The PDK used here is ASAP7 with modified .lib files: the timing, capacitance and power values were changed, while the .lef, .gds and wire RC files are unchanged. All results below are for the modified .lib, and differ from what the original PDK gives.

[config.mk]
export PLATFORM = asap7
export DESIGN_NAME = flash_boot_loader
export DESIGN_NICKNAME = d
export VERILOG_FILES = /design/src/rtl/flash_boot_loader.sv
export SDC_FILE = /design/constraint.sdc
export NUM_CORES = 1
export LEC_CHECK = 0
export BC_NLDM_LIB_FILES = /design/modified/asap7sc7p5t_AO_RVT_FF_nldm_211120.lib /design/modified/asap7sc7p5t_INVBUF_RVT_FF_nldm_220122.lib /design/modified/asap7sc7p5t_OA_RVT_FF_nldm_211120.lib /design/modified/asap7sc7p5t_SIMPLE_RVT_FF_nldm_211120.lib /design/modified/asap7sc7p5t_SEQ_RVT_FF_nldm_220123.lib
export BUFFER_PORTS_ARGS = -buffer_cell BUFx2_ASAP7_75t_R
export CORE_MARGIN = 2
export CORE_UTILIZATION = 57
export CORNER = BC
export DETAILED_ROUTE_END_ITERATION = 12
export GPL_ROUTABILITY_DRIVEN = 0
export PLACE_DENSITY = 0.83
export SYNTH_ARGS = -nofsm -noshare
export SYNTH_HDL_FRONTEND = slang
export SYNTH_SLANG_ARGS = --single-unit
[constraint.sdc]
# times in ps, capacitances in fF
create_clock -name CLK -period 392 [get_ports CLK]
set_input_delay 19.6 -clock CLK [delete_from_list [all_inputs] [get_ports CLK]]
set_output_delay 19.6 -clock CLK [all_outputs]
set_load 0.5 [all_outputs]
[src/rtl/flash_boot_loader.sv]
// Boot copier: reads LEN bytes from SPI flash (READ 0x03, mode 0) into SRAM while
// holding the CPU in reset, then releases it. Re-armed by a reload pulse once done.
module flash_boot_loader #(
   parameter int          CLK_DIV     = 2,
   parameter int          START_DELAY = 16,
   parameter logic [23:0] FLASH_BASE  = 24'h010000,
   parameter logic [18:0] SRAM_BASE   = 19'h00000,
   parameter int          LEN         = 32768
) (
   input  logic        CLK,
   input  logic        RESB,
   input  logic        reload,
   output logic        flash_csb,
   output logic        flash_clk,
   output logic        flash_mosi,
   input  logic        flash_miso,
   output logic [18:0] sram_adr,
   output logic [7:0]  sram_wdata,
   output logic        sram_wreq,
   input  logic        sram_wack,
   output logic        cpu_resb,
   output logic        busy,
   output logic        done,
   output logic [17:0] byte_count
);

   localparam int CNT_W = $clog2(START_DELAY + 2);
   localparam int DIV_W = $clog2(CLK_DIV + 1);
   localparam int WAIT_LAST = (START_DELAY > 0) ? START_DELAY - 1 : 0;
   localparam logic [CNT_W-1:0] WAIT_LAST_C = CNT_W'(WAIT_LAST);
   localparam logic [DIV_W-1:0] DIV_LAST_C  = DIV_W'(CLK_DIV - 1);
   localparam logic [17:0]      LEN_C       = 18'(LEN);
   localparam logic [31:0]      CMD_WORD    = {8'h03, FLASH_BASE};

   typedef enum logic [2:0] {
      S_WAIT  = 3'd0,
      S_CMD   = 3'd1,
      S_DATA  = 3'd2,
      S_WRITE = 3'd3,
      S_DONE  = 3'd4
   } state_t;

   state_t           state_q, state_d;
   logic [CNT_W-1:0] cnt_q, cnt_d;
   logic [DIV_W-1:0] div_q, div_d;
   logic [4:0]       bit_q, bit_d;
   logic [31:0]      sr_q, sr_d;
   logic [7:0]       rx_q, rx_d;
   logic             csb_q, csb_d;
   logic             sck_q, sck_d;
   logic             mosi_q, mosi_d;
   logic             wreq_q, wreq_d;
   logic [18:0]      adr_q, adr_d;
   logic [7:0]       wdata_q, wdata_d;
   logic             cpu_resb_q, cpu_resb_d;
   logic             busy_q, busy_d;
   logic             done_q, done_d;
   logic [17:0]      count_q, count_d;
   logic [17:0]      count_inc;
   logic             sck_tick;

   always_ff @(posedge CLK or negedge RESB) begin
      if (!RESB) begin
         state_q    <= S_WAIT;
         cnt_q      <= '0;
         div_q      <= '0;
         bit_q      <= '0;
         sr_q       <= '0;
         rx_q       <= '0;
         csb_q      <= 1'b1;
         sck_q      <= 1'b0;
         mosi_q     <= 1'b0;
         wreq_q     <= 1'b0;
         adr_q      <= SRAM_BASE;
         wdata_q    <= '0;
         cpu_resb_q <= 1'b0;
         busy_q     <= 1'b0;
         done_q     <= 1'b0;
         count_q    <= '0;
      end else begin
         state_q    <= state_d;
         cnt_q      <= cnt_d;
         div_q      <= div_d;
         bit_q      <= bit_d;
         sr_q       <= sr_d;
         rx_q       <= rx_d;
         csb_q      <= csb_d;
         sck_q      <= sck_d;
         mosi_q     <= mosi_d;
         wreq_q     <= wreq_d;
         adr_q      <= adr_d;
         wdata_q    <= wdata_d;
         cpu_resb_q <= cpu_resb_d;
         busy_q     <= busy_d;
         done_q     <= done_d;
         count_q    <= count_d;
      end
   end

   always_comb begin
      state_d   = state_q;
      cnt_d     = cnt_q;
      div_d     = div_q;
      bit_d     = bit_q;
      sr_d      = sr_q;
      rx_d      = rx_q;
      csb_d     = csb_q;
      sck_d     = sck_q;
      mosi_d    = mosi_q;
      wreq_d    = wreq_q;
      adr_d     = adr_q;
      wdata_d   = wdata_q;
      count_d   = count_q;
      count_inc = count_q + 18'd1;
      sck_tick  = (div_q == DIV_LAST_C);

      unique case (state_q)
         S_WAIT: begin
            if (cnt_q == WAIT_LAST_C) begin
               cnt_d = '0;
               if (LEN_C == 18'd0) begin
                  state_d = S_DONE;
               end else begin
                  state_d = S_CMD;
                  csb_d   = 1'b0;
                  sr_d    = CMD_WORD;
                  mosi_d  = CMD_WORD[31];
                  div_d   = '0;
                  bit_d   = '0;
               end
            end else begin
               cnt_d = cnt_q + 1'b1;
            end
         end
         S_CMD: begin
            if (sck_tick) begin
               div_d = '0;
               sck_d = ~sck_q;
               // MOSI only moves on the falling SCK edge (mode 0)
               if (sck_q) begin
                  if (bit_q == 5'd31) begin
                     state_d = S_DATA;
                     mosi_d  = 1'b0;
                     bit_d   = '0;
                  end else begin
                     sr_d   = {sr_q[30:0], 1'b0};
                     mosi_d = sr_q[30];
                     bit_d  = bit_q + 5'd1;
                  end
               end
            end else begin
               div_d = div_q + 1'b1;
            end
         end
         S_DATA: begin
            if (sck_tick) begin
               div_d = '0;
               sck_d = ~sck_q;
               if (!sck_q) begin
                  rx_d = {rx_q[6:0], flash_miso};
               end else if (bit_q == 5'd7) begin
                  wdata_d = rx_q;
                  wreq_d  = 1'b1;
                  bit_d   = '0;
                  state_d = S_WRITE;
               end else begin
                  bit_d = bit_q + 5'd1;
               end
            end else begin
               div_d = div_q + 1'b1;
            end
         end
         S_WRITE: begin
            // CSB stays low so the flash keeps streaming from the next address
            if (sram_wack) begin
               wreq_d  = 1'b0;
               count_d = count_inc;
               adr_d   = adr_q + 19'd1;
               div_d   = '0;
               if (count_inc == LEN_C) begin
                  state_d = S_DONE;
                  csb_d   = 1'b1;
               end else begin
                  state_d = S_DATA;
               end
            end
         end
         S_DONE: begin
            csb_d  = 1'b1;
            sck_d  = 1'b0;
            mosi_d = 1'b0;
            if (reload) begin
               state_d = S_WAIT;
               cnt_d   = '0;
               count_d = '0;
               adr_d   = SRAM_BASE;
            end
         end
         default: state_d = S_WAIT;
      endcase

      busy_d     = (state_d != S_DONE);
      done_d     = (state_d == S_DONE);
      cpu_resb_d = (state_q == S_DONE) && (state_d == S_DONE);
   end

   assign flash_csb  = csb_q;
   assign flash_clk  = sck_q;
   assign flash_mosi = mosi_q;
   assign sram_adr   = adr_q;
   assign sram_wdata = wdata_q;
   assign sram_wreq  = wreq_q;
   assign cpu_resb   = cpu_resb_q;
   assign busy       = busy_q;
   assign done       = done_q;
   assign byte_count = count_q;

endmodule

[asap7_excerpts/config.mk]
# Some lines of asap7/config.mk
# The design's config.mk overrides what is set with ?=.
export DONT_USE_CELLS          = *x1p*_ASAP7* *xp*_ASAP7*
export DONT_USE_CELLS          += SDF* ICG*
export PLACE_DENSITY ?= 0.60
export MIN_ROUTING_LAYER       ?= M2
export MIN_CLK_ROUTING_LAYER   ?= M4
export MAX_ROUTING_LAYER       ?= M7
[asap7_excerpts/tech.lef]
# Some lines of asap7/lef/asap7_tech_1x_201209.lef
LAYER M1
  TYPE ROUTING ;
  DIRECTION VERTICAL ;
  PITCH 0.036 ;
  WIDTH 0.018 ;
END M1
LAYER M2
  TYPE ROUTING ;
  DIRECTION HORIZONTAL ;
  WIDTH 0.018 ;
  PITCH 0.045 0.036 ;
END M2
LAYER M3
  TYPE ROUTING ;
  DIRECTION VERTICAL ;
  PITCH 0.036 ;
  WIDTH 0.018 ;
END M3
LAYER M4
  TYPE ROUTING ;
  DIRECTION HORIZONTAL ;
  PITCH 0.048 ;
  WIDTH 0.024 ;
END M4
LAYER M5
  TYPE ROUTING ;
  DIRECTION VERTICAL ;
  PITCH 0.048 ;
  WIDTH 0.024 ;
END M5
LAYER M6
  TYPE ROUTING ;
  DIRECTION HORIZONTAL ;
  PITCH 0.064 ;
  WIDTH 0.032 ;
END M6
LAYER M7
  TYPE ROUTING ;
  DIRECTION VERTICAL ;
  PITCH 0.064 ;
  WIDTH 0.032 ;
  TYPE ROUTING ;
  DIRECTION VERTICAL ;
END M7
# Some lines of asap7/lef/asap7sc7p5t_28_R_1x_220121a.lef
SITE asap7sc7p5t
  CLASS CORE ;
  SIZE 0.054 BY 0.270 ;
END asap7sc7p5t
[asap7_excerpts/setRC.tcl]
# Some lines of asap7/setRC.tcl
# kohm/um and fF/um, for estimates until the routed wires are extracted.
set_layer_rc -layer M2 -resistance 4.62311E-02 -capacitance 1.84542E-01
set_layer_rc -layer M3 -resistance 3.63251E-02 -capacitance 1.53955E-01
set_layer_rc -layer M4 -resistance 2.03083E-02 -capacitance 1.89434E-01
set_layer_rc -layer M5 -resistance 1.93005E-02 -capacitance 1.71593E-01
set_layer_rc -layer M6 -resistance 1.18619E-02 -capacitance 1.76146E-01
set_layer_rc -layer M7 -resistance 1.25311E-02 -capacitance 1.47030E-01
set_wire_rc -signal -resistance 3.23151E-02 -capacitance 1.73323E-01
set_wire_rc -clock -resistance 5.13971E-02 -capacitance 1.44549E-01
[asap7_excerpts/modified/cells.lib]
/* modified .lib: these are not the original PDK's values */
/* An excerpt, not the whole library; the values are the modified ones that the flow read. It holds,
   for a selection of cell families, the type with the most total area after synthesis of run 1.
   Some cells of the worst setup path after synthesis of run 1 are included. Some of that path's
   arcs have their delay table, with only the index points near the path's slews and loads. Where
   several tables fit an arc's edges, the slowest sets its delay; tables that set no delay on this
   path are left out. Further tables are examples, with their first few index points only. Units and
   nominal conditions, the same in each file, are given once. Everything else is left out. */
/* /design/modified/asap7sc7p5t_AO_RVT_FF_nldm_211120.lib (modified) */
library (asap7sc7p5t_AO_RVT_FF_nldm_211120) {
  delay_model : table_lookup;
  capacitive_load_unit (1,ff);
  leakage_power_unit : "1pW";
  time_unit : "1ps";
  voltage_unit : "1V";
  input_threshold_pct_fall : 50;
  input_threshold_pct_rise : 50;
  nom_voltage : 0.77;
  output_threshold_pct_fall : 50;
  output_threshold_pct_rise : 50;
  slew_lower_threshold_pct_fall : 10;
  slew_lower_threshold_pct_rise : 10;
  slew_upper_threshold_pct_fall : 90;
  slew_upper_threshold_pct_rise : 90;
  lu_table_template (delay_template_7x7_x1) {
    variable_1 : input_net_transition;
    variable_2 : total_output_net_capacitance;
  }
  cell (AO21x1_ASAP7_75t_R) {
    area : 0.08748;
    leakage_power () {
      value : 64.7919;
    }
    pin (Y) {
      direction : output;
      function : "(A1 * A2) + (B)";
    }
    pin (A1) {
      direction : input;
      capacitance : 0.514607;
    }
    pin (A2) {
      direction : input;
      capacitance : 0.526364;
    }
    pin (B) {
      direction : input;
      capacitance : 0.526604;
    }
  }
  cell (AO32x1_ASAP7_75t_R) {
    area : 0.11664;
    pin (Y) {
      direction : output;
      function : "(A1 * A2 * A3) + (B1 * B2)";
      timing () {
        related_pin : "B1";
        timing_sense : positive_unate;
        timing_type : combinational;
        when : "(A1 * A2 * !A3 * B2)";
        cell_fall (delay_template_7x7_x1) {
          index_1 ("5, 10");
          index_2 ("0.72, 1.44");
          values ( \
            "17.1621, 19.2084", \
            "18.2581, 20.3264" \
          );
        }
      }
    }
    pin (A1) {
      direction : input;
      capacitance : 0.461424;
    }
    pin (A2) {
      direction : input;
      capacitance : 0.389882;
    }
    pin (A3) {
      direction : input;
      capacitance : 0.429482;
    }
    pin (B1) {
      direction : input;
      capacitance : 0.403304;
    }
    pin (B2) {
      direction : input;
      capacitance : 0.367764;
    }
  }
}
/* /design/modified/asap7sc7p5t_INVBUF_RVT_FF_nldm_220122.lib (modified) */
library (asap7sc7p5t_INVBUF_RVT_FF_nldm_211120) {
  lu_table_template (delay_template_7x7_x1) {
    variable_1 : input_net_transition;
    variable_2 : total_output_net_capacitance;
  }
  cell (BUFx12f_ASAP7_75t_R) {
    area : 0.26244;
    pin (Y) {
      direction : output;
      function : "A";
      timing () {
        related_pin : "A";
        timing_sense : positive_unate;
        timing_type : combinational;
        cell_fall (delay_template_7x7_x1) {
          index_1 ("5, 10");
          index_2 ("5.76, 11.52");
          values ( \
            "12.3745, 14.1389", \
            "13.9933, 15.759" \
          );
        }
      }
    }
    pin (A) {
      direction : input;
      capacitance : 2.88794;
    }
  }
  cell (BUFx2_ASAP7_75t_R) {
    area : 0.0729;
    leakage_power () {
      value : 62.6246;
    }
    pin (Y) {
      direction : output;
      function : "A";
    }
    pin (A) {
      direction : input;
      capacitance : 0.640517;
    }
  }
  cell (BUFx6f_ASAP7_75t_R) {
    area : 0.1458;
    pin (Y) {
      direction : output;
      function : "A";
      timing () {
        related_pin : "A";
        timing_sense : positive_unate;
        timing_type : combinational;
        cell_fall (delay_template_7x7_x1) {
          index_1 ("5, 10, 20, 40");
          index_2 ("2.88, 5.76, 11.52");
          values ( \
            "11.7787, 13.4259, 16.194", \
            "13.4988, 15.1339, 17.9225", \
            "16.605, 18.2655, 21.003", \
            "21.0632, 22.8159, 25.6803" \
          );
        }
      }
    }
    pin (A) {
      direction : input;
      capacitance : 1.47981;
    }
  }
  cell (INVx1_ASAP7_75t_R) {
    area : 0.04374;
    leakage_power () {
      value : 39.1394;
    }
    pin (Y) {
      direction : output;
      function : "!A";
      timing () {
        related_pin : "A";
        timing_sense : negative_unate;
        timing_type : combinational;
        cell_rise (delay_template_7x7_x1) {
          index_1 ("5, 10, 20");
          index_2 ("0.72, 1.44");
          values ( \
            "2.88291, 3.9791", \
            "3.70332, 4.91255", \
            "4.86435, 6.47058" \
          );
        }
      }
    }
    pin (A) {
      direction : input;
      capacitance : 0.731576;
    }
  }
}
/* /design/modified/asap7sc7p5t_OA_RVT_FF_nldm_211120.lib (modified) */
library (asap7sc7p5t_OA_RVT_FF_nldm_211120) {
  lu_table_template (delay_template_7x7_x1) {
    variable_1 : input_net_transition;
    variable_2 : total_output_net_capacitance;
  }
  power_lut_template (power_template_7x7_x1) {
    variable_1 : input_transition_time;
    variable_2 : total_output_net_capacitance;
  }
  cell (OA211x2_ASAP7_75t_R) {
    area : 0.11664;
    pin (Y) {
      direction : output;
      function : "(A1 * B * C) + (A2 * B * C)";
      timing () {
        related_pin : "B";
        timing_sense : positive_unate;
        timing_type : combinational;
        when : "(A1 * A2 * C)";
        cell_fall (delay_template_7x7_x1) {
          index_1 ("5, 10, 20");
          index_2 ("1.44, 2.88");
          values ( \
            "20.4567, 22.7598", \
            "21.7236, 24.0241", \
            "24.2258, 26.5295" \
          );
        }
      }
    }
    pin (A1) {
      direction : input;
      capacitance : 0.503284;
    }
    pin (A2) {
      direction : input;
      capacitance : 0.53049;
    }
    pin (B) {
      direction : input;
      capacitance : 0.406426;
    }
    pin (C) {
      direction : input;
      capacitance : 0.415953;
    }
  }
  cell (OAI21x1_ASAP7_75t_R) {
    area : 0.11664;
    leakage_power () {
      value : 88.8274;
    }
    pin (Y) {
      direction : output;
      function : "(!A1 * !A2) + (!B)";
      timing () {
        related_pin : "A2";
        timing_sense : negative_unate;
        timing_type : combinational;
        cell_rise (delay_template_7x7_x1) {
          index_1 ("5, 10, 20");
          index_2 ("0.72, 1.44");
          values ( \
            "6.09799, 7.60032", \
            "7.03755, 8.5612", \
            "8.49784, 10.2382" \
          );
        }
      }
      internal_power () {
        related_pin : "B";
        when : "(!A1 * A2)";
        rise_power (power_template_7x7_x1) {
          index_1 ("5, 10, 20");
          index_2 ("0.72, 1.44, 2.88");
          values ( \
            "0.59628, 0.60781, 0.623846", \
            "0.582467, 0.589424, 0.604125", \
            "0.582632, 0.587912, 0.593413" \
          );
        }
      }
    }
    pin (A1) {
      direction : input;
      capacitance : 1.15247;
    }
    pin (A2) {
      direction : input;
      capacitance : 1.0034;
    }
    pin (B) {
      direction : input;
      capacitance : 1.28237;
    }
  }
}
/* /design/modified/asap7sc7p5t_SIMPLE_RVT_FF_nldm_211120.lib (modified) */
library (asap7sc7p5t_SIMPLE_RVT_FF_nldm_250407) {
  lu_table_template (delay_template_7x7) {
    variable_1 : input_net_transition;
    variable_2 : total_output_net_capacitance;
  }
  power_lut_template (power_template_7x7) {
    variable_1 : input_transition_time;
    variable_2 : total_output_net_capacitance;
  }
  cell (AND2x2_ASAP7_75t_R) {
    area : 0.08748;
    cell_leakage_power : 123.376;
    leakage_power () {
      value : 123.376;
    }
    pin (Y) {
      direction : output;
      function : "(A * B)";
      timing () {
        related_pin : "B";
        timing_sense : positive_unate;
        timing_type : combinational;
        cell_fall (delay_template_7x7) {
          index_1 ("10, 20");
          index_2 ("1.44, 2.88");
          values ( \
            "15.5715, 17.8149", \
            "18.7696, 20.9977" \
          );
        }
      }
    }
    pin (A) {
      direction : input;
      capacitance : 0.62208;
    }
    pin (B) {
      direction : input;
      capacitance : 0.634712;
    }
  }
  cell (NAND2x1_ASAP7_75t_R) {
    area : 0.08748;
    cell_leakage_power : 57.688;
    leakage_power () {
      value : 57.688;
    }
    pin (Y) {
      direction : output;
      function : "(!A) + (!B)";
      timing () {
        related_pin : "A";
        timing_sense : negative_unate;
        timing_type : combinational;
        cell_rise (delay_template_7x7) {
          index_1 ("5, 10");
          index_2 ("0.72, 1.44, 2.88");
          values ( \
            "7.13454, 8.97662, 12.5574", \
            "8.64246, 10.4955, 14.1007" \
          );
        }
      }
    }
    pin (A) {
      direction : input;
      capacitance : 0.873974;
    }
    pin (B) {
      direction : input;
      capacitance : 0.875246;
    }
  }
  cell (NOR3x1_ASAP7_75t_R) {
    area : 0.16038;
    cell_leakage_power : 60.6084;
    leakage_power () {
      value : 60.6084;
    }
    pin (Y) {
      direction : output;
      function : "(!A * !B * !C)";
      timing () {
        related_pin : "A";
        timing_sense : negative_unate;
        timing_type : combinational;
        cell_rise (delay_template_7x7) {
          index_1 ("5, 10");
          index_2 ("0.72, 1.44");
          values ( \
            "5.50124, 7.19383", \
            "6.61854, 8.3338" \
          );
        }
      }
    }
    pin (A) {
      direction : input;
      capacitance : 1.14818;
    }
    pin (B) {
      direction : input;
      capacitance : 1.11719;
    }
    pin (C) {
      direction : input;
      capacitance : 1.08576;
    }
  }
  cell (OR3x1_ASAP7_75t_R) {
    area : 0.08748;
    cell_leakage_power : 93.9206;
    leakage_power () {
      value : 93.9206;
    }
    pin (Y) {
      direction : output;
      function : "(A) + (B) + (C)";
      timing () {
        related_pin : "A";
        timing_sense : positive_unate;
        timing_type : combinational;
        cell_rise (delay_template_7x7) {
          index_1 ("5, 10");
          index_2 ("0.72, 1.44");
          values ( \
            "5.29233, 6.39503", \
            "6.03787, 7.14196" \
          );
        }
      }
      internal_power () {
        related_pin : "C";
        rise_power (power_template_7x7) {
          index_1 ("5, 10");
          index_2 ("0.72, 1.44");
          values ( \
            "0.356797, 0.368473", \
            "0.347915, 0.3572" \
          );
        }
      }
    }
    pin (A) {
      direction : input;
      capacitance : 0.542567;
    }
    pin (B) {
      direction : input;
      capacitance : 0.508945;
    }
    pin (C) {
      direction : input;
      capacitance : 0.536402;
    }
  }
  cell (TIEHIx1_ASAP7_75t_R) {
    area : 0.04374;
    cell_leakage_power : 0.700525;
    leakage_power () {
      value : 0.700525;
    }
    pin (H) {
      direction : output;
      function : "1";
    }
  }
  cell (XNOR2x2_ASAP7_75t_R) {
    area : 0.16038;
    cell_leakage_power : 114.23;
    leakage_power () {
      value : 114.23;
    }
    pin (Y) {
      direction : output;
      function : "(A * B) + (!A * !B)";
      timing () {
        related_pin : "A";
        timing_sense : non_unate;
        timing_type : combinational;
        cell_rise (delay_template_7x7) {
          index_1 ("5, 10, 20");
          index_2 ("1.44, 2.88");
          values ( \
            "18.8691, 20.9325", \
            "19.9205, 21.9888", \
            "21.7607, 23.8263" \
          );
        }
      }
    }
    pin (A) {
      direction : input;
      capacitance : 1.11471;
    }
    pin (B) {
      direction : input;
      capacitance : 1.04477;
    }
  }
}
/* /design/modified/asap7sc7p5t_SEQ_RVT_FF_nldm_220123.lib (modified) */
library (asap7sc7p5t_SEQ_RVT_FF_nldm_220123) {
  lu_table_template (delay_template_7x7) {
    variable_1 : input_net_transition;
    variable_2 : total_output_net_capacitance;
  }
  power_lut_template (passive_power_template_7x1) {
    variable_1 : input_transition_time;
  }
  cell (DFFASRHQNx1_ASAP7_75t_R) {
    area : 0.37908;
    leakage_power () {
      value : 127.75;
    }
    pin (QN) {
      direction : output;
      function : "IQN";
      timing () {
        related_pin : "CLK";
        timing_sense : non_unate;
        timing_type : rising_edge;
        cell_fall (delay_template_7x7) {
          index_1 ("5, 10, 20");
          index_2 ("1.44, 2.88");
          values ( \
            "42.0583, 48.6269", \
            "43.657, 50.2263", \
            "46.5649, 53.1431" \
          );
        }
      }
    }
    pin (CLK) {
      direction : input;
      capacitance : 0.412585;
      internal_power () {
        when : "(!D * !RESETN * !SETN * !QN)";
        rise_power (passive_power_template_7x1) {
          index_1 ("5, 10");
          values ( \
            "0.331155, 0.326363" \
          );
        }
      }
    }
    pin (D) {
      direction : input;
      capacitance : 0.511212;
    }
    pin (RESETN) {
      direction : input;
      capacitance : 0.658385;
    }
    pin (SETN) {
      direction : input;
      capacitance : 0.954857;
    }
    ff (IQN,IQNN) {
      clear : "!SETN";
      clocked_on : "CLK";
      next_state : "!D";
      preset : "!RESETN";
    }
  }
}
(results with the modified .lib)
Yosys cells after proc, flatten, opt, wreduce, memory -nomap -nowiden

Index checks and enable logic that the tools add are counted.

Flip-flop bits (word level): 106
Bits in latches: 0
RAM bits: 0
Bits in read-only memories: 0
Bits of input ports: 5
Output and inout port bits: 52
Word-level logic and storage cells: 119
Memories kept: 0

Add/sub/neg operators: 5
$mul: 0
Div/mod/pow operators: 0
Magnitude comparators: 0
Equal/unequal tests: 22
Shift-type cells: 0
Muxes and demuxes: 52
Bitwise gates (word level): 1
Reduce and logical (&&, ||, !) cells: 23

Operators by type and width:

| operator              | count |
|---|---|
| $mux 31               | 4 |
| $pmux 31 s2           | 1 |
| $mux 5                | 9 |
| $mux 19               | 2 |
| $pmux 19 s2           | 1 |
| $mux 18               | 2 |
| $pmux 18 s2           | 1 |
| $mux 3                | 10 |
| $ne 2x2->1 const B    | 10 |
| $add 19x1->19 const B | 1 |
| $add 18x1->18 const B | 1 |
| $eq 18x16->1 const B  | 1 |
| $pmux 3 s5            | 1 |
| $pmux 5 s3            | 1 |
| $reduce_and 4->1      | 3 |
| $reduce_bool 3->1     | 4 |
| $mux 1                | 11 |
| $add 5x1->5 const B   | 2 |
| $pmux 5 s2            | 1 |
| $reduce_and 5->1      | 2 |
| $reduce_bool 2->1     | 5 |
| $reduce_and 3->1      | 3 |
| $eq 3x2->1 const B    | 2 |
| $eq 3x3->1 const B    | 2 |
| 18 further kinds      | 23 |

Longest topological paths before layout

Gate-level depths: netlist of run 1.

Word-level depth: 7
Mapped depth: 9
Gate-level depth less buffers: 5

Least setup slack after synthesis of run 1

Ideal clock, no wire load.

Path type: register -> register
Start point: register state_q[1]
End point: register sr_q[23]
Setup time: 15.6 ps
Arrival: 187.3 ps
Required time: 376.4 ps
Path slack: 189.1 ps
Stages on the path, launching flop included: 10
Period minus slack after synthesis: 202.9 ps
Cells stage by stage: DFFASRHQNx1 -> BUFx6f -> AND2x2 -> AO32x1 -> OA211x2 -> BUFx6f -> OA211x2 -> BUFx6f -> BUFx12f -> OAI21x1

Longest elaborated chain between the ends: 3
Elaborated cells on any way between the ends: 9
Those cells by class: eq/ne: 5; mux: 1; reduce/logical: 3

RTL lines:

| what                                                             | RTL line | source |
|---|---|---|
| start, declared                                                  | 43       | `state_t state_q, state_d;` |
| start signal, assigned                                           | 81       | `state_q <= state_d;` |
| $eq 3x1->1 or $logic_not 3->1 (tied branches)                    | 117      | `unique case (state_q)` |
| $ne 2x2->1 (no source line) or $reduce_bool 2->1 (tied branches) | -        |  |
| $reduce_and 5->1 (no source line)                                | -        |  |
| end signal, assigned                                             | 85       | `sr_q <= sr_d;` |
| end, declared                                                    | 47       | `logic [31:0] sr_q, sr_d;` |

Parallel ways exist; a longest one is shown, timed or not.
A chain may end at the register's enable or synchronous reset.

Worst setup path in the final report of run 1

Start point: register state_q[0]
End point: register count_q[4] (netlist: byte_count[4])

Longest elaborated chain between the ends: 3
Elaborated cells on any way between the ends: 7
Those cells by class: eq/ne: 4; mux: 1; reduce/logical: 2

RTL lines:

| what                                                             | RTL line | source |
|---|---|---|
| $eq 3x2->1 or $eq 3x3->1 (tied branches)                         | 117      |  |
| $ne 2x2->1 (no source line) or $reduce_bool 2->1 (tied branches) | -        |  |
| $reduce_and 3->1 (no source line)                                | -        |  |
| end signal, assigned                                             | 96       | `count_q <= count_d;` |
| end, declared                                                    | 58       | `logic [17:0] count_q, count_d;` |

Parallel ways exist; a longest one is shown, timed or not.

The excerpt's cells in the synthesized netlist of run 1

Instances and area:

| library cell     | count | total area (µm²) |
|---|---|---|
| DFFASRHQNx1      | 89    | 33.738 |
| OAI21x1          | 40    | 4.666 |
| OR3x1            | 44    | 3.849 |
| INVx1            | 75    | 3.280 |
| AO21x1           | 26    | 2.274 |
| NAND2x1          | 24    | 2.100 |
| AND2x2           | 21    | 1.837 |
| BUFx2            | 21    | 1.531 |
| OA211x2          | 12    | 1.400 |
| XNOR2x2          | 5     | 0.802 |
| NOR3x1           | 4     | 0.642 |
| AO32x1           | 5     | 0.583 |
| BUFx6f           | 3     | 0.437 |
| BUFx12f          | 1     | 0.262 |
| TIEHIx1          | 1     | 0.044 |
| other types (14) | 106   | 10.950 |
| total            | 477   | 68.395 |

Worst setup path after synthesis of run 1, arc by arc

Ideal clock, no wire load.

Path type: register -> register
Clock arrival at the launching flip-flop: 0.0 ps

Arcs:

| library cell | arc     | edge in and out | input slew (ps) | fanout | output load (fF) | arc delay (ps) | arrival at the output (ps) |
|---|---|---|---|---|---|---|---|
| DFFASRHQNx1  | CLK->QN | rise->fall      | 0.0             | 2      | 2.09             | 43.4           | 43.4 |
| BUFx6f       | A->Y    | fall->fall      | 23.4            | 10     | 7.20             | 19.7           | 63.1 |
| AND2x2       | B->Y    | fall->fall      | 10.1            | 4      | 2.32             | 17.0           | 80.1 |
| AO32x1       | B1->Y   | fall->fall      | 9.7             | 1      | 0.53             | 17.6           | 97.8 |
| OA211x2      | A2->Y   | fall->fall      | 6.6             | 1      | 1.48             | 18.2           | 116.0 |
| BUFx6f       | A->Y    | fall->fall      | 9.1             | 7      | 4.44             | 14.1           | 130.0 |
| OA211x2      | B->Y    | fall->fall      | 7.2             | 1      | 1.48             | 21.1           | 151.1 |
| BUFx6f       | A->Y    | fall->fall      | 9.1             | 5      | 6.10             | 15.0           | 166.1 |
| BUFx12f      | A->Y    | fall->fall      | 8.7             | 10     | 10.03            | 14.9           | 181.0 |
| OAI21x1      | A2->Y   | fall->rise      | 8.7             | 1      | 0.51             | 6.4            | 187.3 |

Arrival: 187.3 ps
Required time: 376.4 ps
Path slack: 189.1 ps

(results with the modified .lib)
==> results.md, run 1 <==
- Diode count: 0
- Critical Path RT: 426 ps
- 1st-iter DRT viols: 164
- Worst R2R End: byte_count[4]
- CTS buffer count: 9
- Die Area: 224 um^2
- Gate Count Post-Synth: 477
- Synth top area cells: DFFASRHQNx1 (49%), OAI21x1 (6.8%), OR3x1 (5.6%)
- Row cnt: 39
- Worst-margin pin slew: 170 ps
- Worst Skew: 3.38 ps
- Layout area overhead: 14.9%
- Total number of vias: 4770
- Nets@finish: 617
- Pwr Total: 984 uW
- Routed len/inst: 1.75 um
- Part of the Yosys area used for sequential elements: 49.3%
- Status: completed
- Clk sinks: 89
- Final setup viols: 0
- Post-synthesis simple-gate area fraction: 20.7%
- Min Tclk post-route: 241 ps
- MaxCap Viol Count: 0
- Clk root buf: BUFx4
- CTS tree: done
- #FFs+latches synth: 89
- Clk slew on worst S/H paths: 18 ps
- Mapped Area: 68.4 um^2
- CP Capture Type: register
- First-pass GRT wire length: 2.02 mm
- Share of cells above drive strength 1: 23.7%
- Synth top area share: 49.3%
- Max-slew violation count: 0
- Crit share post-route: 61.5%
- Routed WL: 1.22 mm
- Post-Place Cell Area: 76.3 um^2
- Clk Latency, worst-skew pair: 49 ps
- Crit Path Max Fanout: 28
- IO Pins: 57
- Chip Width: 15.0 um
- Yosys warning total: 1
- Unique masters post-synth: 29
- Worst min-delay path category: input pin to asynchronous set/reset pin
- DIE HEIGHT: 15.0 um
- Reg2reg setup slack: 151 ps
- RSZ-0062 raised after global routing: no
- Dpl hpwl: 892 um
- Drt via density: 6.86
- ANT nets after route: 0
- Fill count: 625
- Complex-gate fraction of the synthesized area: 20.4%
- Leak Pwr: 32.5 nW
- All-layer global routing usage: 6.64%
- Worst Path Arrival: 275 ps
- Adder-Cell Fraction of Synth Area: 0%
- Worst slew margin: 46.8%
- Cells on worst reg2reg path: 5
- CORE AREA: 114 um^2
- Initial Utilization: 59.8%
- Critical path class: register to register
- Yosys top cell by area: DFFASRHQNx1
- Max Root-Sink Buffers: 2
- Largest family of logic cells by synthesized area: simple AND/OR/NAND/NOR gates
- Fin area: 78.6 um^2
- PD cells: 12500 nW/um^2
- Largest net degree at the start of global routing: 56
- Worst r2r src: state_q[0]
- Syn_area_per_cell: 0.143 um^2
- Startpoint Class: register
- Post-synthesis xor/xnor area fraction: 1.17%
- Grt ovf: 0
- Setup TNS: 0 ps
- IO buf count: 56
- Max frequency: 4150 MHz
- Final Hold Vio Count: 0
- Drt pass-1 iters: 4
- H-tree depth: 3
- Final hold slack: 2.91 ps
- DRC: 0
- Number of global-route vias before repair: 4327
- Post_cts resized: 0
- Peak VDD IR: 6.79 mV
power by group:
| part | internal [mW] | leakage [nW] | switching (mW) | total (mW) |
|---|---|---|---|---|
| logic | 0.190 | 24.9 | 0.152 | 0.342 |
| clock network | 0.102 | 1.10 | 0.101 | 0.204 |
| registers | 0.365 | 6.50 | 0.0730 | 0.438 |
| total | 0.657 | 32.5 | 0.326 | 0.984 |
cell families (layout without fill, tap and decap cells):
kind of cell / count (synthesis) / after routing
buffers and inverters: 102 / 154
DFF: 89 / 89
and+or+nand+nor: 152 / 152
other: 1 / 89
AOI/OAI and AO/OA: 128 / 128
xor gates and xnor gates: 5 / 5
area by class of cell:
type | instances | area, um^2 | share of cell area (%)
Clock inverter | 1 | 0.0729 | 0.0927
Timing Repair Buffer | 63 | 4.61 | 5.86
Multi-Input combinational cell | 285 | 28.9 | 36.8
Tie cell | 89 | 3.89 | 4.95
Inverter | 75 | 3.28 | 4.17
Clock buffer | 15 | 1.81 | 2.30
Sequential cell | 89 | 33.7 | 42.9
Tap cell | 78 | 2.27 | 2.89
state kept, by name, indices dropped and copies added (netlist names), 5 cells and up:
register,flops
cnt_q,5
sram_adr,19
rx_q,8
bit_q,5
sr_q,15
byte_count,18
sram_wdata,8
placed cells by master, fill, tap and decap left out:
cell,Yosys,final
INVx3,0,1
BUFx2,21,63
AND3x1,17,17
NOR3x1,4,4
OAI22x1,2,2
AND4x1,5,5
AND2x2,21,21
OA21x2,23,23
AO22x1,1,1
AO21x1,26,26
AO32x1,5,5
NAND3x1,1,1
TIEHIx1,1,89
BUFx3,2,1
AOI21x1,18,18
AOI22x1,1,1
DFFASRHQNx1,89,89
NAND2x1,24,24
BUFx4,0,9
XNOR2x2,5,5
NOR2x1,5,5
BUFx12,0,2
OR4x1,19,19
OR2x2,6,6
OR3x1,44,44
OA211x2,12,12
AND5x1,2,2
BUFx4f,0,3
INVx1,75,75
OAI21x1,40,40
OR5x1,4,4
Yosys cell counts (all sizes together):
library cell / count
AND3: 17
DFFASRHQN: 89
OR2: 6
AO21: 26
AOI22: 1
BUF: 27
INV: 75
AND5: 2
AND4: 5
NOR2: 5
OAI22: 2
AND2: 21
NOR3: 4
OA21: 23
OAI21: 40
OA211: 12
XNOR2: 5
AO22: 1
AO32: 5
TIEHI: 1
NAND2: 24
NAND3: 1
AOI21: 18
OR5: 4
OR4: 19
OR3: 44
through the flow:
stage | setup WS [ps] | utilization, % | instances
after detailed placement | 158 | 66.7 | 673
after CTS | 154 | 68.8 | 695
after global routing | 144 | 68.8 | 695
after floorplan | 189 | - | 565
after global placement | 162 | 66.7 | 673
final | 151 | 68.8 | 695
worst max path at each step:
| stage | from | depth (start not counted) | slack, ps | end |
|---|---|---|---|---|
| after floorplan | state_q[1] | 9 | 189 | sr_q[23] |
| after global routing | state_q[0] | 5 | 144 | byte_count[4] |
| after detailed placement | state_q[0] | 5 | 158 | byte_count[4] |
| after CTS | state_q[0] | 5 | 154 | byte_count[4] |
| after global placement | state_q[0] | 5 | 162 | byte_count[4] |
| final | state_q[0] | 5 | 151 | byte_count[4] |
timing repair:
item / 4_1_cts / 5_1_grt
setup buffers: 0 / 0
hold endpoints to repair: 9 / 0
hold buffers: 6 / 0
routing by layer:
metal  global-route usage (%)  wire, um  part of all wire (%)
M7                      0.101         0                     0
M6                          0         0                     0
M5                       2.26        49                   4.0
M4                       2.27       112                   9.2
M3                       12.8       604                    50
M2                       15.2       449                    37
critical path, stage by stage (launching register included):
cell and delay, ps:
DFFASRHQNx1 72, NAND2x1 27, OR3x1 35, AO21x1 45, XNOR2x2 28, AND2x2 14
Note: power is estimated with default switching activity, not from simulation.
==> run 2, diff against run 1 <==
==> constraint.sdc (replaced) <==
# times in ps, capacitances in fF
create_clock -name CLK -period 240 [get_ports CLK]
set_input_delay 12 -clock CLK [delete_from_list [all_inputs] [get_ports CLK]]
set_output_delay 12 -clock CLK [all_outputs]
set_load 0.5 [all_outputs]
(results with the modified .lib)
==> run 2 against run 1 <==
Maximum frequency up 9.5%. Clock-buffer cell count unchanged. Final area up 1.9%. Clock power up 93%. Critical path type unchanged. Hold slack worse by 0.083 ps. Register-to-register slack worse by 130 ps. Critical endpoint unchanged. Sequential share of layout area down 0.79 points. Clock skew down 0.12 ps.
==> results.md, run 2 (synthesis results as in run 1) <==
- Crit path largest cell delay: 72 ps (about the same)
- Row cnt: 39 (unchanged)
- Final Hold Vio Count: 0 (unchanged)
- Worst Hold End: cpu_resb
- Drt pass-1 iters: 3 (-1)
- Worst R2R End: byte_count[4]
- Slowest stage cell, crit path: DFFASRHQNx1
- Setup TNS: 0 ps (unchanged)
- Clk Latency, worst-skew pair: 49 ps (about the same)
- All-layer global routing usage: 6.93% (+0.29 points)
- Worst Path Arrival: 255 ps (-20 ps)
- Post-CTS Setup Inserts: 0 (unchanged)
- PD cells: 21000 nW/um^2 (+68%)
- DR top layer: M5
- Final setup viols: 0 (unchanged)
- Nets@finish: 628 (+1.8%)
- CORE AREA: 114 um^2 (unchanged)
- Max-slew violation count: 0 (unchanged)
- Hold path depth: 5
- Total number of vias: 4847 (+1.6%)
- Peak VDD IR: 12.2 mV (+79%)
- Worst r2r src: state_q[0]
- Routed WL: 1.27 mm (+4.3%)
- Max Root-Sink Buffers: 2 (unchanged)
- Post_cts resized: 0 (unchanged)
- IO Pins: 57 (unchanged)
- Clk sinks: 89 (unchanged)
- Reg2reg setup slack: 20 ps (-131 ps)
- Diode count: 0 (unchanged)
- Critical Path RT: 275 ps (-151 ps)
- Routed len/inst: 1.80 um (+2.7%)
- Pwr Total: 1.68 mW (+71%)
- Fill count: 592 (-5.3%)
- Clk root buf: BUFx4
- Layout area overhead: 17.1%
- Initial Utilization: 59.8% (unchanged)
- CTS tree: done
- CP Capture Type: register
- Number of global-route vias before repair: 4407 (+1.8%)
- Crit Path Max Fanout: 15 (-46%)
- Worst slew margin: 71.1% (+24 points)
- Most frequent cells in the layout: DFFASRHQNx1 (89), TIEHIx1 (89), INVx1 (75)
- 1st-iter DRT viols: 176 (+7.3%)
- Grt ovf: 0 (unchanged)
- Largest net degree at the start of global routing: 45 (-20%)
- Min Tclk post-route: 220 ps (-20.8 ps)
- Startpoint Class: register
- Hold_sp: reload
- Die Area: 224 um^2 (unchanged)
- Status: completed
- M2 wire length: 450 um (+0.22%)
- Leak Pwr: 33.7 nW (+3.8%)
- CTS buffer count: 9 (unchanged)
- Worst Skew: 3.26 ps (-0.120 ps)
- H-tree depth: 3 (unchanged)
- Chip Width: 15.0 um (unchanged)
- DIE HEIGHT: 15.0 um (unchanged)
- Drt via density: 6.87 (about the same)
- Worst-margin pin slew: 92.4 ps (-77.9 ps)
- Dpl hpwl: 931 um (+4.4%)
- M4 wire length: 114 um (+1.8%)
- Share of cells above drive strength 1: 25.0% (+1.3 points)
- DRC: 0 (unchanged)
- IO buf count: 56 (unchanged)
- ANT nets after route: 0 (unchanged)
- Crit share post-route: 91.8% (+30 points)
- First-pass GRT wire length: 2.11 mm (+4.3%)
- Worst min-delay path category: input pin to register
- Max frequency: 4540 MHz (+9.5%)
- Clk slew on worst S/H paths: 19 ps (about the same)
- MaxCap Viol Count: 0 (unchanged)
- Cells on worst reg2reg path: 5 (unchanged)
- RSZ-0062 raised after global routing: no
- M3 wire length: 663 um (+9.8%)
- Critical path cell sequence: NAND2x1, OR3x1, AO21x1, XNOR2x2, AND2x2
- Critical path class: register to register
- Max reg flops: 19 (unchanged)
- Final hold slack: 2.83 ps (-0.0825 ps)
## run 2: cell count changes in the layout (fill, tap and decap cells not counted)
cell	delta
BUFx2	+5
BUFx12	+2
BUFx4f	-2
BUFx6f	+3
BUFx3	+2
BUFx12f	+1
## run 2: cell type report
| cell class | instances | area, um^2 | area share, % |
|---|---|---|---|
| multi-input cells | 285 | 28.9 | 36.1 |
| tie cells | 89 | 3.89 | 4.86 |
| clock inverters | 1 | 0.0729 | 0.0910 |
| clock buffers | 15 | 2.23 | 2.79 |
| flip-flops and latches | 89 | 33.7 | 42.1 |
| well taps | 78 | 2.27 | 2.84 |
| repair buffers | 74 | 5.66 | 7.06 |
| inverters | 75 | 3.28 | 4.10 |
## run 2: worst max-delay path by stage
| stage | to | slack (ps) | startpoint |
|---|---|---|---|
| floorplan | sr_q[23] | 37 | state_q[1] |
| global placement | byte_count[4] | 28 | state_q[0] |
| detailed placement | byte_count[4] | 25 | state_q[0] |
| CTS | byte_count[4] | 21 | state_q[0] |
| global route | byte_count[4] | 11 | state_q[0] |
| finish | byte_count[4] | 20 | state_q[0] |
## run 2: worst max-delay path, delay by kind of cell (launching register included)
family	cells	cell delay (ps)
compound gates	1	41
simple gates	3	63
xor+xnor	1	28
flops	1	72
## run 2: timing repair
item	4_1_cts	5_1_grt
hold endpoints to repair	43	1
setup endpoints to repair	0	0
hold buffers	11	1
## run 2: report_power, final
| group | internal [mW] | switching (mW) | leakage [nW] |
|---|---|---|---|
| combinational | 0.318 | 0.253 | 25.8 |
| clock | 0.221 | 0.173 | 1.46 |
| sequential | 0.595 | 0.121 | 6.50 |
| total | 1.13 | 0.546 | 33.7 |
## run 2: metrics by stage
step | instances | util [%] | area [um^2] | setup slack, ps
3_3_place_gp | 678 | 67.3 | 76.9 | 28.2
5_1_grt | 706 | 70.1 | 80.1 | 11.3
2_1_floorplan | 565 | - | 72.2 | 37.1
6_report | 706 | 70.1 | 80.1 | 19.6
4_1_cts | 705 | 70.0 | 80.0 | 20.8
3_5_place_dp | 678 | 67.3 | 76.9 | 24.5
## run 2: metal layers
layer  track usage (%)  vias to the layer above
M1                   -                     1820
M2                15.6                     2687
M3                14.3                      287
M4                2.15                       53
M5                1.80                        0
M6                   0                        0
M7                   0                        -
==> run 3, diff against run 2 <==
--- a/config.mk
+++ b/config.mk
@@ -8,11 +8,11 @@
 export BC_NLDM_LIB_FILES = /design/modified/asap7sc7p5t_AO_RVT_FF_nldm_211120.lib /design/modified/asap7sc7p5t_INVBUF_RVT_FF_nldm_220122.lib /design/modified/asap7sc7p5t_OA_RVT_FF_nldm_211120.lib /design/modified/asap7sc7p5t_SIMPLE_RVT_FF_nldm_211120.lib /design/modified/asap7sc7p5t_SEQ_RVT_FF_nldm_220123.lib
 export BUFFER_PORTS_ARGS = -buffer_cell BUFx2_ASAP7_75t_R
 export CORE_MARGIN = 2
-export CORE_UTILIZATION = 57
+export CORE_UTILIZATION = 53
 export CORNER = BC
 export DETAILED_ROUTE_END_ITERATION = 12
 export GPL_ROUTABILITY_DRIVEN = 0
-export PLACE_DENSITY = 0.83
+export PLACE_DENSITY = 0.82
 export SYNTH_ARGS = -nofsm -noshare
 export SYNTH_HDL_FRONTEND = slang
 export SYNTH_SLANG_ARGS = --single-unit
==> constraint.sdc (replaced) <==
# times in ps, capacitances in fF
create_clock -name CLK -period 200 [get_ports CLK]
set_input_delay 10 -clock CLK [delete_from_list [all_inputs] [get_ports CLK]]
set_output_delay 10 -clock CLK [all_outputs]
set_load 0.5 [all_outputs]
(results with the modified .lib)
==> run 3 against run 2 <==
Core utilization is 5.7 points lower. The flow now finishes with violations (hold timing). Combinational power increased by 26%. First-iteration DRC count rose by 14%. Cell count rose by 1.6%. Register-to-register slack worse by 15 ps. Non-clock buffer count increased by 7. Sequential power rose by 18%. Setup slack lost 15 ps. Hold slack lost 4.2 ps. Maximum frequency is 13% higher. Largest power group unchanged.
==> results.md, run 3 (synthesis results as in run 1) <==
- Clk Latency, worst-skew pair: 49 ps (about the same)
- Register area: 33.7 um^2 (unchanged)
- Reg2reg setup slack: 5 ps (-15 ps)
- Worst Skew: 2.79 ps (-0.466 ps)
- Violated checks: hold timing
- Max-slew violation count: 0 (unchanged)
- Drt via density: 6.84 (-0.38%)
- Post-Place Cell Area: 77.8 um^2 (+1.2%)
- M2 wire length: 447 um (-0.67%)
- ANT nets after route: 0 (unchanged)
- Nets@finish: 635 (+1.1%)
- MaxCap Viol Count: 0 (unchanged)
- Diode count: 0 (unchanged)
- Max Root-Sink Buffers: 2 (unchanged)
- Crit Path Max Fanout: 14 (-1)
- Share of cells above drive strength 1: 26.0% (+0.98 points)
- Drt pass-1 iters: 4 (+1)
- Setup TNS: 0 ps (unchanged)
- CTS tree: done
- H-tree depth: 3 (unchanged)
- Chip Width: 15.4 um (+2.7%)
- First-pass GRT wire length: 2.06 mm (-2.6%)
- Status: finished with violations
- M3 wire length: 609 um (-8.1%)
- Fin area: 80.4 um^2 (+0.44%)
- PD cells: 24200 nW/um^2 (+15%)
- Max reg flops: 19 (unchanged)
- Worst slew margin: 60.3% (-11 points)
- Largest net degree at the start of global routing: 90 (+100%)
- Routed WL: 1.27 mm (+0.24%)
- Slack of the critical path: 4.87 ps (-14.8 ps)
- Peak VDD IR: 14.7 mV (+21%)
- Final Hold Vio Count: 2 (+2)
- Layout area overhead: 17.6%
- Area taken by multi-input logic gates: 29.0 um^2 (+0.25%)
- Routed len/inst: 1.77 um (-1.3%)
- All-layer global routing usage: 6.59% (-0.34 points)
- Die Area: 236 um^2 (+5.5%)
- Number of global-route vias before repair: 4437 (+0.68%)
- Worst-margin pin slew: 127 ps (+34.5 ps)
- Dpl hpwl: 928 um (-0.30%)
- CP Capture Type: register
- Worst min-delay path category: input pin to asynchronous set/reset pin
- DRC: 0 (unchanged)
- Initial Utilization: 54.7% (-5.1 points)
- Startpoint Class: register
- Fill count: 649 (+9.6%)
- CTS buffer count: 9 (unchanged)
- Leak Pwr: 34.4 nW (+2.1%)
- Total number of vias: 4904 (+1.2%)
- Most frequent cells in the layout: DFFASRHQNx1 (89), TIEHIx1 (89), INVx1 (75)
- IO buf count: 56 (unchanged)
- Row cnt: 41 (+5.1%)
- Final hold slack: -1.35 ps (-4.17 ps)
- Clk root buf: BUFx4
- Clk slew on worst S/H paths: 18 ps (about the same)
- Clk sinks: 89 (unchanged)
- Pre-CTS setup slack: 6.19 ps (-18.3 ps)
- CORE AREA: 125 um^2 (+9.3%)
- RSZ-0062 raised after global routing: no
- Grt ovf: 0 (unchanged)
- IO Pins: 57 (unchanged)
- Max frequency: 5120 MHz (+13%)
- Worst Path Arrival: 230 ps (-26 ps)
- 1st-iter DRT viols: 200 (+14%)
- Final setup viols: 0 (unchanged)
- Min Tclk post-route: 195 ps (-25.2 ps)
- M4 wire length: 155 um (+36%)
- DIE HEIGHT: 15.4 um (+2.7%)
- Crit share post-route: 97.6% (+5.7 points)
- Critical path class: register to register
- Critical Path RT: 235 ps (-40 ps)
-- run 3: cell types whose count changed in the layout (fill, tap and decap cells not counted), sizes merged --
cell and change:
BUF +4, INV +3
-- run 3: layer usage --
layer  vias to the layer above  global-route usage, %  share of wire [%]
M7                           -                  0.173               0.24
M5                           3                   2.29                4.2
M3                         336                   12.5                 48
M2                        2660                   14.6                 35
M6                           3                 0.0262              0.079
M1                        1834                      -                  -
M4                          68                   2.90                 12
-- run 3: path summary, 6_finish.rpt --
path                                  end  depth (start not counted)  startpoint
setup / recovery                 sr_q[18]                          6  state_q[1]
hold / removal             byte_count[10]                          4        RESB
setup reg to reg                 sr_q[18]                          6  state_q[1]
hold reg to reg                  sr_q[21]                          1    sr_q[21]
max in group asynchronous       flash_csb                          4        RESB
min in group CLK                  rx_q[0]                          5  flash_miso
-- run 3: where the power goes --
group	internal, mW	switching [mW]	leakage (nW)	total [mW]
sequential	0.715	0.130	6.50	0.845
clock	0.171	0.210	1.06	0.380
combinational	0.396	0.326	26.9	0.722
total	1.28	0.666	34.4	1.95
-- run 3: critical path: stages, from the launching register on --
cell	delay [ps]
DFFASRHQNx1	56
BUFx6f	19
AND3x1	20
OAI21x1	12
OA211x2	24
OA211x2	36
OAI21x1	10
-- run 3: layout make-up --
cell class | instances | area share [%]
Tap cell | 82 | 2.97
Multi-Input combinational cell | 285 | 36.1
Timing Repair Buffer | 81 | 7.98
Clock inverter | 4 | 0.363
Sequential cell | 89 | 42.0
Clock buffer | 12 | 1.76
Inverter | 75 | 4.08
Tie cell | 89 | 4.84
-- run 3: through the flow --
step / power [mW] / instances / utilization, %
after floorplan: 1.40 / 565 / -
after global placement: 1.56 / 690 / 62.3
after detailed placement: 1.58 / 690 / 62.3
after CTS: 1.96 / 716 / 64.2
after global routing: 2.02 / 717 / 64.4
final: 1.95 / 717 / 64.4
-- run 3: what timing repair did --
| action | CTS | global route |
|---|---|---|
| hold buffers | 10 | 0 |
| resized for setup | 0 | 1 |
| setup buffers | 0 | 1 |
| hold endpoints to repair | 103 | 0 |
| endpoints found under the setup margin | 0 | 15 |
